This design was run with modified .lib files in place of the original ASAP7 PDK's. Gate delays, capacitances and power were changed (see the excerpt below), so these are not the results of the original ASAP7. The PDK's .lef, .gds and wire RC files are unchanged.

<file path="config.mk">
export PLATFORM = asap7
export DESIGN_NAME = cpu_sequencer
export DESIGN_NICKNAME = d
export VERILOG_FILES = /design/src/rtl/cpu_sequencer.sv
export SDC_FILE = /design/constraint.sdc
export NUM_CORES = 1
export LEC_CHECK = 0
export BUFFER_PORTS_ARGS = -buffer_cell BUFx2_ASAP7_75t_R
export CAP_MARGIN = 10
export CORE_ASPECT_RATIO = 1.75
export CORE_UTILIZATION = 50
export CORNER = TC
export DETAILED_ROUTE_END_ITERATION = 12
export PLACE_DENSITY = 0.9
export SETUP_SLACK_MARGIN = 30.0
export SKIP_CTS_REPAIR_TIMING = 1
export SLEW_MARGIN = 25
export SYNTH_ARGS = -nofsm -noshare
export SYNTH_HDL_FRONTEND = slang
export SYNTH_SLANG_ARGS = --single-unit
export TC_NLDM_LIB_FILES = /design/modified/asap7sc7p5t_AO_RVT_TT_nldm_211120.lib /design/modified/asap7sc7p5t_INVBUF_RVT_TT_nldm_220122.lib /design/modified/asap7sc7p5t_OA_RVT_TT_nldm_211120.lib /design/modified/asap7sc7p5t_SIMPLE_RVT_TT_nldm_211120.lib /design/modified/asap7sc7p5t_SEQ_RVT_TT_nldm_220123.lib
export TNS_END_PERCENT = 10
</file>
<file path="constraint.sdc">
# times in ps, capacitances in fF
create_clock -name clk -period 992 [get_ports clk]
set_input_delay 198.4 -clock clk [delete_from_list [all_inputs] [get_ports clk]]
set_output_delay 198.4 -clock clk [all_outputs]
set_load 5 [all_outputs]
</file>
<file path="src/rtl/cpu_sequencer.sv">
// Multi-cycle control FSM for the 16-bit accumulator CPU: fetch, decode,
// execute/memory/writeback with a req/ack memory handshake, timeout and retire counter.
module cpu_sequencer #(
  parameter int ACK_TIMEOUT = 16,
  parameter int CNT_WIDTH   = 16
) (
  input  logic                 clk,
  input  logic                 reset_n,
  input  logic                 start,
  input  logic                 stop,
  input  logic                 mem_ack,
  input  logic [15:0]          mem_rdata,
  input  logic                 acc_zero,
  output logic                 mem_req,
  output logic                 mem_we,
  output logic                 mem_addr_sel,
  output logic [15:0]          instr_reg,
  output logic [13:0]          imm_out,
  output logic                 pc_we,
  output logic                 pc_sel,
  output logic                 acc_we,
  output logic                 acc_sel,
  output logic                 busy,
  output logic                 error,
  output logic [2:0]           state,
  output logic [CNT_WIDTH-1:0] instr_count
);

  typedef enum logic [2:0] {
    S_IDLE   = 3'd0,
    S_FETCH  = 3'd1,
    S_DECODE = 3'd2,
    S_EXEC   = 3'd3,
    S_MEM    = 3'd4,
    S_WB     = 3'd5
  } state_t;

  localparam logic [1:0] OP_ADDI  = 2'b00;
  localparam logic [1:0] OP_LOAD  = 2'b01;
  localparam logic [1:0] OP_STORE = 2'b10;
  localparam logic [1:0] OP_BRZ   = 2'b11;

  localparam int TW = $clog2(ACK_TIMEOUT + 1);

  state_t        state_q;
  logic [TW-1:0] to_cnt;
  logic [1:0]    opcode;
  logic          waiting;
  logic          timed_out;

  assign opcode  = instr_reg[15:14];
  assign imm_out = instr_reg[13:0];
  assign state   = state_q;
  assign busy    = (state_q != S_IDLE);

  // Final unanswered request cycle; an ack in this same cycle still completes normally.
  assign waiting   = (state_q == S_FETCH) || (state_q == S_MEM);
  assign timed_out = waiting && !mem_ack && (to_cnt == TW'(ACK_TIMEOUT - 1));

  always_comb begin
    mem_req      = waiting;
    mem_addr_sel = (state_q == S_MEM);
    mem_we       = (state_q == S_MEM) && (opcode == OP_STORE);
    pc_we        = ((state_q == S_FETCH) && mem_ack) || ((state_q == S_EXEC) && acc_zero);
    pc_sel       = (state_q == S_EXEC);
    acc_we       = (state_q == S_WB);
    acc_sel      = (state_q == S_WB) && (opcode == OP_LOAD);
  end

  always_ff @(posedge clk) begin
    if (!reset_n) begin
      state_q     <= S_IDLE;
      instr_reg   <= '0;
      error       <= 1'b0;
      instr_count <= '0;
      to_cnt      <= '0;
    end else begin
      case (state_q)
        S_IDLE: begin
          if (start) begin
            state_q <= S_FETCH;
            error   <= 1'b0;
            to_cnt  <= '0;
          end
        end
        S_FETCH: begin
          if (mem_ack) begin
            instr_reg <= mem_rdata;
            to_cnt    <= '0;
            state_q   <= S_DECODE;
          end else if (timed_out) begin
            error   <= 1'b1;
            to_cnt  <= '0;
            state_q <= S_IDLE;
          end else begin
            to_cnt <= to_cnt + 1'b1;
          end
        end
        S_DECODE: begin
          case (opcode)
            OP_ADDI:  state_q <= S_WB;
            OP_LOAD:  state_q <= S_MEM;
            OP_STORE: state_q <= S_MEM;
            OP_BRZ:   state_q <= S_EXEC;
            default:  state_q <= S_IDLE;
          endcase
        end
        S_MEM: begin
          if (mem_ack) begin
            to_cnt <= '0;
            if (opcode == OP_STORE) begin
              instr_count <= instr_count + 1'b1;
              state_q     <= stop ? S_IDLE : S_FETCH;
            end else begin
              state_q <= S_WB;
            end
          end else if (timed_out) begin
            error   <= 1'b1;
            to_cnt  <= '0;
            state_q <= S_IDLE;
          end else begin
            to_cnt <= to_cnt + 1'b1;
          end
        end
        S_EXEC, S_WB: begin
          instr_count <= instr_count + 1'b1;
          state_q     <= stop ? S_IDLE : S_FETCH;
        end
        default: state_q <= S_IDLE;
      endcase
    end
  end

endmodule
</file>
<file path="asap7_excerpts/config.mk">
# Some lines of asap7/config.mk
# A value set with ?= is a default, which the design's own settings replace.
export DONT_USE_CELLS          = *x1p*_ASAP7* *xp*_ASAP7*
export DONT_USE_CELLS          += SDF* ICG*
export MIN_ROUTING_LAYER       ?= M2
export MIN_CLK_ROUTING_LAYER   ?= M4
export MAX_ROUTING_LAYER       ?= M7
</file>
<file path="asap7_excerpts/tech.lef">
# Some lines of asap7/lef/asap7_tech_1x_201209.lef
LAYER M2
  TYPE ROUTING ;
  DIRECTION HORIZONTAL ;
  WIDTH 0.018 ;
  PITCH 0.045 0.036 ;
END M2
LAYER M3
  TYPE ROUTING ;
  DIRECTION VERTICAL ;
  PITCH 0.036 ;
  WIDTH 0.018 ;
END M3
LAYER M4
  TYPE ROUTING ;
  DIRECTION HORIZONTAL ;
  PITCH 0.048 ;
  WIDTH 0.024 ;
END M4
LAYER M5
  TYPE ROUTING ;
  DIRECTION VERTICAL ;
  PITCH 0.048 ;
  WIDTH 0.024 ;
END M5
LAYER M6
  TYPE ROUTING ;
  DIRECTION HORIZONTAL ;
  PITCH 0.064 ;
  WIDTH 0.032 ;
END M6
LAYER M7
  TYPE ROUTING ;
  DIRECTION VERTICAL ;
  PITCH 0.064 ;
  WIDTH 0.032 ;
  TYPE ROUTING ;
  DIRECTION VERTICAL ;
END M7
# Some lines of asap7/lef/asap7sc7p5t_28_R_1x_220121a.lef
SITE asap7sc7p5t
  CLASS CORE ;
  SIZE 0.054 BY 0.270 ;
END asap7sc7p5t
</file>
<file path="asap7_excerpts/setRC.tcl">
# Some lines of asap7/setRC.tcl
# Resistance in kohm and capacitance in fF, per um of wire. Final timing uses extracted values instead.
set_layer_rc -layer M2 -resistance 4.62311E-02 -capacitance 1.84542E-01
set_layer_rc -layer M3 -resistance 3.63251E-02 -capacitance 1.53955E-01
set_layer_rc -layer M4 -resistance 2.03083E-02 -capacitance 1.89434E-01
set_layer_rc -layer M5 -resistance 1.93005E-02 -capacitance 1.71593E-01
set_layer_rc -layer M6 -resistance 1.18619E-02 -capacitance 1.76146E-01
set_layer_rc -layer M7 -resistance 1.25311E-02 -capacitance 1.47030E-01
set_wire_rc -signal -resistance 3.23151E-02 -capacitance 1.73323E-01
set_wire_rc -clock -resistance 5.13971E-02 -capacitance 1.44549E-01
</file>
<file path="asap7_excerpts/modified/cells.lib">
/* modified .lib (not the original values) */
/* An excerpt, not the whole library; the values are the modified ones that the flow read. It holds,
   for a selection of cell families, the type with the most instances after synthesis. Some cells of
   the worst setup path after layout are included. Some of that path's arcs have their delay table,
   with only the index points near the path's slews and loads. Where several tables fit an arc's
   edges, the slowest sets its delay; tables that set no delay on this path are left out. The other
   tables are samples, cut to their first index points. Units and nominal conditions, the same in
   each file, are given once. Everything else is left out. */
/* /design/modified/asap7sc7p5t_AO_RVT_TT_nldm_211120.lib (modified) */
library (asap7sc7p5t_AO_RVT_TT_nldm_211120) {
  delay_model : table_lookup;
  capacitive_load_unit (1,ff);
  leakage_power_unit : "1pW";
  time_unit : "1ps";
  voltage_unit : "1V";
  nom_voltage : 0.7;
  lu_table_template (delay_template_7x7_x1) {
    variable_1 : input_net_transition;
    variable_2 : total_output_net_capacitance;
  }
  cell (AO21x1_ASAP7_75t_R) {
    area : 0.08748;
    leakage_power () {
      value : 124.973;
    }
    pin (Y) {
      direction : output;
      function : "(A1 * A2) + (B)";
      timing () {
        related_pin : "B";
        timing_sense : positive_unate;
        timing_type : combinational;
        when : "(!A1 * A2)";
        cell_rise (delay_template_7x7_x1) {
          index_1 ("20, 40, 80, 160");
          index_2 ("0.72, 1.44");
          values ( \
            "27.17, 31.7272", \
            "33.2655, 37.895", \
            "41.5431, 46.2877", \
            "52.2644, 57.3043" \
          );
        }
      }
    }
    pin (A1) {
      direction : input;
      capacitance : 0.550465;
    }
    pin (A2) {
      direction : input;
      capacitance : 0.56432;
    }
    pin (B) {
      direction : input;
      capacitance : 0.56503;
    }
  }
}
/* /design/modified/asap7sc7p5t_INVBUF_RVT_TT_nldm_220122.lib (modified) */
library (asap7sc7p5t_INVBUF_RVT_TT_nldm_211120) {
  lu_table_template (delay_template_7x7_x1) {
    variable_1 : input_net_transition;
    variable_2 : total_output_net_capacitance;
  }
  power_lut_template (power_template_7x7_x1) {
    variable_1 : input_transition_time;
    variable_2 : total_output_net_capacitance;
  }
  cell (BUFx2_ASAP7_75t_R) {
    area : 0.0729;
    leakage_power () {
      value : 189.632;
    }
    pin (Y) {
      direction : output;
      function : "A";
      timing () {
        related_pin : "A";
        timing_sense : positive_unate;
        timing_type : combinational;
        cell_rise (delay_template_7x7_x1) {
          index_1 ("10, 20, 40");
          index_2 ("2.88, 5.76, 11.52");
          values ( \
            "33.3349, 42.5714, 59.8326", \
            "38.2725, 47.3026, 64.5599", \
            "46.56, 55.6844, 73.0154" \
          );
        }
      }
    }
    pin (A) {
      direction : input;
      capacitance : 0.448794;
    }
  }
  cell (BUFx3_ASAP7_75t_R) {
    area : 0.08748;
    pin (Y) {
      direction : output;
      function : "A";
      timing () {
        related_pin : "A";
        timing_sense : positive_unate;
        timing_type : combinational;
        cell_fall (delay_template_7x7_x1) {
          index_1 ("10, 20, 40");
          index_2 ("5.76, 11.52, 23.04");
          values ( \
            "36.4854, 46.4943, 65.5404", \
            "41.9592, 51.7142, 70.7427", \
            "51.6269, 61.673, 80.5221" \
          );
        }
      }
    }
    pin (A) {
      direction : input;
      capacitance : 0.528856;
    }
  }
  cell (INVx1_ASAP7_75t_R) {
    area : 0.04374;
    leakage_power () {
      value : 87.9931;
    }
    pin (Y) {
      direction : output;
      function : "!A";
      internal_power () {
        related_pin : "A";
        rise_power (power_template_7x7_x1) {
          index_1 ("5, 10, 20");
          index_2 ("0.72, 1.44, 2.88");
          values ( \
            "0.119144, 0.122262, 0.124368", \
            "0.113912, 0.116853, 0.117754", \
            "0.112078, 0.113937, 0.117632" \
          );
        }
      }
    }
    pin (A) {
      direction : input;
      capacitance : 0.502142;
    }
  }
  cell (INVx2_ASAP7_75t_R) {
    area : 0.05832;
    pin (Y) {
      direction : output;
      function : "!A";
      timing () {
        related_pin : "A";
        timing_sense : negative_unate;
        timing_type : combinational;
        cell_rise (delay_template_7x7_x1) {
          index_1 ("40, 80");
          index_2 ("11.52, 23.04, 46.08");
          values ( \
            "43.1642, 67.7754, 117.262", \
            "58.7172, 84.4511, 133.924" \
          );
        }
        cell_fall (delay_template_7x7_x1) {
          index_1 ("40, 80, 160");
          index_2 ("2.88, 5.76");
          values ( \
            "18.8294, 26.4123", \
            "24.9676, 35.5781", \
            "32.8497, 47.3148" \
          );
        }
      }
    }
    pin (A) {
      direction : input;
      capacitance : 0.966176;
    }
  }
}
/* /design/modified/asap7sc7p5t_OA_RVT_TT_nldm_211120.lib (modified) */
library (asap7sc7p5t_OA_RVT_TT_nldm_211120) {
  lu_table_template (delay_template_7x7_x1) {
    variable_1 : input_net_transition;
    variable_2 : total_output_net_capacitance;
  }
  power_lut_template (power_template_7x7_x1) {
    variable_1 : input_transition_time;
    variable_2 : total_output_net_capacitance;
  }
  cell (OA211x2_ASAP7_75t_R) {
    area : 0.11664;
    leakage_power () {
      value : 205.98;
    }
    pin (Y) {
      direction : output;
      function : "(A1 * B * C) + (A2 * B * C)";
      timing () {
        related_pin : "A1";
        timing_sense : positive_unate;
        timing_type : combinational;
        cell_rise (delay_template_7x7_x1) {
          index_1 ("5, 10");
          index_2 ("1.44, 2.88");
          values ( \
            "30.2171, 35.026", \
            "31.8355, 36.6504" \
          );
        }
      }
      internal_power () {
        related_pin : "C";
        when : "(!A1 * A2 * B)";
        rise_power (power_template_7x7_x1) {
          index_1 ("5, 10");
          index_2 ("1.44, 2.88");
          values ( \
            "0.197047, 0.20352", \
            "0.194983, 0.201601" \
          );
        }
      }
    }
    pin (A1) {
      direction : input;
      capacitance : 0.590591;
    }
    pin (A2) {
      direction : input;
      capacitance : 0.625459;
    }
    pin (B) {
      direction : input;
      capacitance : 0.476513;
    }
    pin (C) {
      direction : input;
      capacitance : 0.489389;
    }
  }
}
/* /design/modified/asap7sc7p5t_SIMPLE_RVT_TT_nldm_211120.lib (modified) */
library (asap7sc7p5t_SIMPLE_RVT_TT_nldm_211120) {
  lu_table_template (delay_template_7x7_x1) {
    variable_1 : input_net_transition;
    variable_2 : total_output_net_capacitance;
  }
  cell (AND3x1_ASAP7_75t_R) {
    area : 0.08748;
    leakage_power () {
      value : 184.391;
    }
    pin (Y) {
      direction : output;
      function : "(A * B * C)";
      timing () {
        related_pin : "A";
        timing_sense : positive_unate;
        timing_type : combinational;
        cell_rise (delay_template_7x7_x1) {
          index_1 ("5, 10");
          index_2 ("0.72, 1.44");
          values ( \
            "22.9984, 26.9699", \
            "24.359, 28.3801" \
          );
        }
      }
    }
    pin (A) {
      direction : input;
      capacitance : 0.654628;
    }
    pin (B) {
      direction : input;
      capacitance : 0.613847;
    }
    pin (C) {
      direction : input;
      capacitance : 0.613042;
    }
  }
  cell (NAND2x1_ASAP7_75t_R) {
    area : 0.08748;
    leakage_power () {
      value : 107.658;
    }
    pin (Y) {
      direction : output;
      function : "(!A) + (!B)";
      timing () {
        related_pin : "A";
        timing_sense : negative_unate;
        timing_type : combinational;
        cell_rise (delay_template_7x7_x1) {
          index_1 ("5, 10");
          index_2 ("0.72, 1.44");
          values ( \
            "15.4619, 19.8785", \
            "18.0178, 22.5795" \
          );
        }
      }
    }
    pin (A) {
      direction : input;
      capacitance : 0.831754;
    }
    pin (B) {
      direction : input;
      capacitance : 0.831878;
    }
  }
  cell (NOR2x1_ASAP7_75t_R) {
    area : 0.08748;
    leakage_power () {
      value : 89.4485;
    }
    pin (Y) {
      direction : output;
      function : "(!A * !B)";
      timing () {
        related_pin : "A";
        timing_sense : negative_unate;
        timing_type : combinational;
        cell_rise (delay_template_7x7_x1) {
          index_1 ("5, 10");
          index_2 ("0.72, 1.44");
          values ( \
            "10.5406, 13.727", \
            "12.2483, 15.4599" \
          );
        }
      }
    }
    pin (A) {
      direction : input;
      capacitance : 1.05143;
    }
    pin (B) {
      direction : input;
      capacitance : 1.06804;
    }
  }
  cell (OR2x2_ASAP7_75t_R) {
    area : 0.08748;
    leakage_power () {
      value : 168.208;
    }
    pin (Y) {
      direction : output;
      function : "(A) + (B)";
    }
    pin (A) {
      direction : input;
      capacitance : 0.405374;
    }
    pin (B) {
      direction : input;
      capacitance : 0.416611;
    }
  }
  cell (OR4x1_ASAP7_75t_R) {
    area : 0.10206;
    pin (Y) {
      direction : output;
      function : "(A) + (B) + (C) + (D)";
      timing () {
        related_pin : "C";
        timing_sense : positive_unate;
        timing_type : combinational;
        cell_fall (delay_template_7x7_x1) {
          index_1 ("20, 40, 80");
          index_2 ("0.72, 1.44, 2.88");
          values ( \
            "56.2229, 62.1066, 71.5946", \
            "61.7789, 67.6437, 77.1163", \
            "70.4228, 76.5495, 86.3919" \
          );
        }
      }
    }
    pin (A) {
      direction : input;
      capacitance : 0.47694;
    }
    pin (B) {
      direction : input;
      capacitance : 0.441484;
    }
    pin (C) {
      direction : input;
      capacitance : 0.438222;
    }
    pin (D) {
      direction : input;
      capacitance : 0.453786;
    }
  }
  cell (XNOR2x2_ASAP7_75t_R) {
    area : 0.16038;
    leakage_power () {
      value : 387.921;
    }
    pin (Y) {
      direction : output;
      function : "(A * B) + (!A * !B)";
      timing () {
        related_pin : "A";
        timing_sense : positive_unate;
        timing_type : combinational;
        when : "B";
        cell_rise (delay_template_7x7_x1) {
          index_1 ("5, 10");
          index_2 ("1.44, 2.88");
          values ( \
            "30.6114, 35.7775", \
            "32.2254, 37.3909" \
          );
        }
      }
    }
    pin (A) {
      direction : input;
      capacitance : 0.797577;
    }
    pin (B) {
      direction : input;
      capacitance : 0.771085;
    }
  }
}
/* /design/modified/asap7sc7p5t_SEQ_RVT_TT_nldm_220123.lib (modified) */
library (asap7sc7p5t_SEQ_RVT_TT_nldm_220123) {
  lu_table_template (delay_template_7x7) {
    variable_1 : input_net_transition;
    variable_2 : total_output_net_capacitance;
  }
  power_lut_template (passive_power_template_7x1) {
    variable_1 : input_transition_time;
  }
  cell (DFFHQNx1_ASAP7_75t_R) {
    area : 0.2916;
    leakage_power () {
      value : 402.04;
    }
    pin (QN) {
      direction : output;
      function : "IQN";
      timing () {
        related_pin : "CLK";
        timing_sense : non_unate;
        timing_type : rising_edge;
        cell_rise (delay_template_7x7) {
          index_1 ("20, 40, 80");
          index_2 ("5.76, 11.52");
          values ( \
            "143.508, 186.996", \
            "153.452, 196.965", \
            "167.137, 210.64" \
          );
        }
      }
    }
    pin (CLK) {
      direction : input;
      capacitance : 0.450999;
      internal_power () {
        when : "(!D * !QN)";
        fall_power (passive_power_template_7x1) {
          index_1 ("5, 10, 20");
          values ( \
            "0.407424, 0.404988, 0.400799" \
          );
        }
      }
    }
    pin (D) {
      direction : input;
      capacitance : 0.530881;
    }
    ff (IQN,IQNN) {
      clocked_on : "CLK";
      next_state : "!D";
    }
  }
}
</file>
The following results are with the modified .lib, not the original.
The excerpt's cells in the synthesized netlist

Instances and area:

| cell type                     | count | total area (um2) |
|---|---|---|
| INVx1                         | 46    | 2.012 |
| DFFHQNx1                      | 41    | 11.956 |
| BUFx2                         | 26    | 1.895 |
| OA211x2                       | 21    | 2.449 |
| OR2x2                         | 18    | 1.575 |
| AND3x1                        | 13    | 1.137 |
| AO21x1                        | 10    | 0.875 |
| OR4x1                         | 8     | 0.816 |
| NOR2x1                        | 8     | 0.700 |
| NAND2x1                       | 5     | 0.437 |
| XNOR2x2                       | 3     | 0.481 |
| BUFx3                         | 3     | 0.262 |
| INVx2                         | 3     | 0.175 |
| types not in the excerpt (16) | 65    | 7.173 |
| all cells                     | 270   | 31.945 |

Cell delays on the worst setup path of the routed design

Extracted parasitics: loads include the wires, and delays are computed at the effective capacitance, not at the whole load.

Kind: flip-flop to output port
Clock arrival at the launching flip-flop: 85.4 ps

Arc by arc:

| cell type | arc       | transitions  | input wire delay (ps) | input slew (ps) | fanout | load capacitance (fF) | arc delay (ps) |
|---|---|---|---|---|---|---|---|
| DFFHQNx1  | CLK -> QN | rise -> rise | 0.0                   | 61.0            | 9      | 7.08                  | 170.0 |
| INVx2     | A -> Y    | rise -> fall | 1.2                   | 136.4           | 8      | 5.31                  | 41.6 |
| OR4x1     | C -> Y    | fall -> fall | 0.4                   | 51.4            | 1      | 0.64                  | 63.6 |
| BUFx3     | A -> Y    | fall -> fall | 0.0                   | 22.3            | 18     | 10.72                 | 49.9 |
| INVx2     | A -> Y    | fall -> rise | 3.5                   | 47.3            | 17     | 12.21                 | 46.7 |
| AO21x1    | B -> Y    | rise -> rise | 2.2                   | 68.8            | 1      | 0.66                  | 38.8 |
| BUFx2     | A -> Y    | rise -> rise | 0.1                   | 16.2            | 1      | 5.27                  | 43.7 |

Arrival time: 547.6 ps
Data required time: 793.6 ps
Setup slack: 246.0 ps

The following results are with the modified .lib, not the original.
==> impl_metrics.env <==
export IMPL_wl_m3_um=323
export IMPL_antennaDiodeCount=0
export IMPL_multi_input_area_um2=15.5
export IMPL_tightest_slew_ps=200
export IMPL_cts_tree="built"
export IMPL_grt_ovfl_total=0
export IMPL_m4_length_um=86
export IMPL_vias=2472
export IMPL_synth_fp_nets=292
export IMPL_power_density_mw_per_mm2=2100
export IMPL_wirelength_um=630
export IMPL_drc=0
export IMPL_cap_violations=0
export IMPL_die_w_um=8.04
export IMPL_drtPass1Iterations=2
export IMPL_drt_iter0_markers=46
export IMPL_grt_pass1_wl_um=1020
export IMPL_num_fill_cells=312
export IMPL_drv_slew=0
export IMPL_min_period_ps=746
export IMPL_hold_path_class="flip-flop to flip-flop"
export IMPL_grt_max_degree=40
export IMPL_wl_per_cell_um=1.56
export IMPL_cp_required_ps=794
export IMPL_area_growth_pct=20.1
export IMPL_seq_area_frac_synth=0.374
export IMPL_yosysWarnings=1
export IMPL_cts_buffers=5
export IMPL_cp_end_kind="output port"
export IMPL_cts_buffer_depth=2
export IMPL_critPathArrivalTime_ps=548
export IMPL_port_buffers=79
export IMPL_h_tree_depth=2
export IMPL_io_pins=80
export IMPL_clock_sinks=41
export IMPL_power_leakage_nw=54.2
export IMPL_grt_use_total=0.0758
export IMPL_die_h_um=12.6
export IMPL_vias_per_cell=6.12
export IMPL_drt_m2_wl_um=199
export IMPL_path_clk_slew_ps=61
export IMPL_floorplan_rows=38
export IMPL_startpoint_type="flip-flop"
export IMPL_status="finished, final reports clean"
export IMPL_finClkSkew_ps=8.42
export IMPL_crit_fanout=18
export IMPL_relSlewSlack=0.376
export IMPL_insertion_delay_ps=85
export IMPL_grt_setup_unrepaired="false"
export IMPL_dp_hpwl_um=505
export IMPL_worst_setup_path_type="flip-flop to output port"
export IMPL_setup_viol_count_final=0
export IMPL_syn_area_per_cell_um2=0.118
export IMPL_ys_types=29
export IMPL_synthCells=270
export IMPL_grt_pass1_vias=2401
export IMPL_gp_congestion=0.537
export IMPL_synth_seq_cells=41
export IMPL_initial_utilization=0.519
export IMPL_final_cell_area_um2=38.4
export IMPL_die_area_um2=101
export IMPL_fin_setup_tns_ps=0
export IMPL_placed_area_um2=37.7
export IMPL_antenna_left=0
export IMPL_regArea_um2=12.0
export IMPL_cts_root_buffer="BUFx2"
export IMPL_drive_gt1_frac=0.488
export IMPL_synthesis_area_um2=31.9
export IMPL_core_area_um2=61.5
export IMPL_ir_drop_mv=0.647
export IMPL_r2r_slack_ps=488
export IMPL_final_cell_mix="BUFx2, INVx1, DFFHQNx1, OA211x2, OR2x2"
export IMPL_fin_hold_ws_ps=97.2
export IMPL_hold_violations=0
export IMPL_layout_nets=349
export IMPL_max_freq_mhz=1340
export IMPL_period_share=0.752
export IMPL_layout_commonest_cell="BUFx2"
-- final timing paths --
kind | depth (start not counted) | from | endpoint
hold / removal | 2 | to_cnt[4]$_SDFFE_PN0P_ | to_cnt[4]$_SDFFE_PN0P_
setup reg to reg | 5 | state[1]$_SDFFE_PN0P_ | instr_count[13]$_SDFFE_PN0P_
setup / recovery | 6 | state[1]$_SDFFE_PN0P_ | pc_we
hold reg to reg | 2 | to_cnt[4]$_SDFFE_PN0P_ | to_cnt[4]$_SDFFE_PN0P_
-- cell usage after synthesis (all sizes together) --
cell / n / area [um2]
AND2: 4 / 0.350
AND3: 14 / 1.24
AND4: 5 / 0.510
AND5: 2 / 0.233
AO21: 10 / 0.875
AO31: 1 / 0.233
AOI21: 3 / 0.350
AOI211: 1 / 0.175
AOI221: 1 / 0.204
BUF: 30 / 2.30
DFFHQN: 41 / 12.0
INV: 49 / 2.19
NAND2: 5 / 0.437
NOR2: 8 / 0.700
OA21: 17 / 1.74
OA211: 21 / 2.45
OA31: 2 / 0.437
OAI21: 6 / 0.700
OR2: 18 / 1.57
OR3: 17 / 1.49
OR4: 9 / 0.933
OR5: 2 / 0.233
XNOR2: 3 / 0.481
XOR2: 1 / 0.160
-- cell type report --
type	instances	area share
clock buffers	5	0.00950
flip-flops and latches	41	0.312
well taps	76	0.0578
multi-input cells	150	0.404
inverters	49	0.0570
clock inverters	3	0.00798
repair buffers	80	0.152
-- critical path: stages (launching register included) --
cell	delay (ps)
DFFHQNx1	170
INVx2	42
OR4x1	64
BUFx3	50
INVx2	47
AO21x1	39
BUFx2	44
-- routing by layer --
| metal | vias to the layer above | global-route usage | share of wire |
|---|---|---|---|
| M1 | 1004 | - | - |
| M2 | 1273 | 0.128 | 0.32 |
| M3 | 163 | 0.169 | 0.51 |
| M4 | 32 | 0.0510 | 0.14 |
| M5 | 0 | 0.0217 | 0.032 |
| M6 | 0 | 0 | 0 |
| M7 | - | 0 | 0 |
-- per-stage QoR --
step | instances | utilization | worst slack (ps) | total power [mW]
floorplan | 270 | - | 403 | 0.0557
global placement | 396 | 0.613 | 295 | 0.0593
detailed placement | 396 | 0.613 | 291 | 0.0595
CTS | 404 | 0.624 | 254 | 0.0808
global route | 404 | 0.624 | 233 | 0.0833
finish | 404 | 0.624 | 246 | 0.0806
-- cell families (layout without fill, tap and decap cells) --
logic type | count (synthesis) | in the layout | share of synthesized area
AOI/OAI and AO/OA | 62 | 62 | 0.224
xor gates and xnor gates | 4 | 4 | 0.0201
buffers and inverters | 79 | 137 | 0.141
DFF | 41 | 41 | 0.374
and+or+nand+nor | 84 | 84 | 0.241
-- power breakdown --
group	switching, mW	total (mW)	internal [mW]
clock	0.0168	0.0226	0.00576
sequential	0.00128	0.0376	0.0363
combinational	0.0132	0.0204	0.00718
Note: power is estimated with default switching activity, not from simulation.
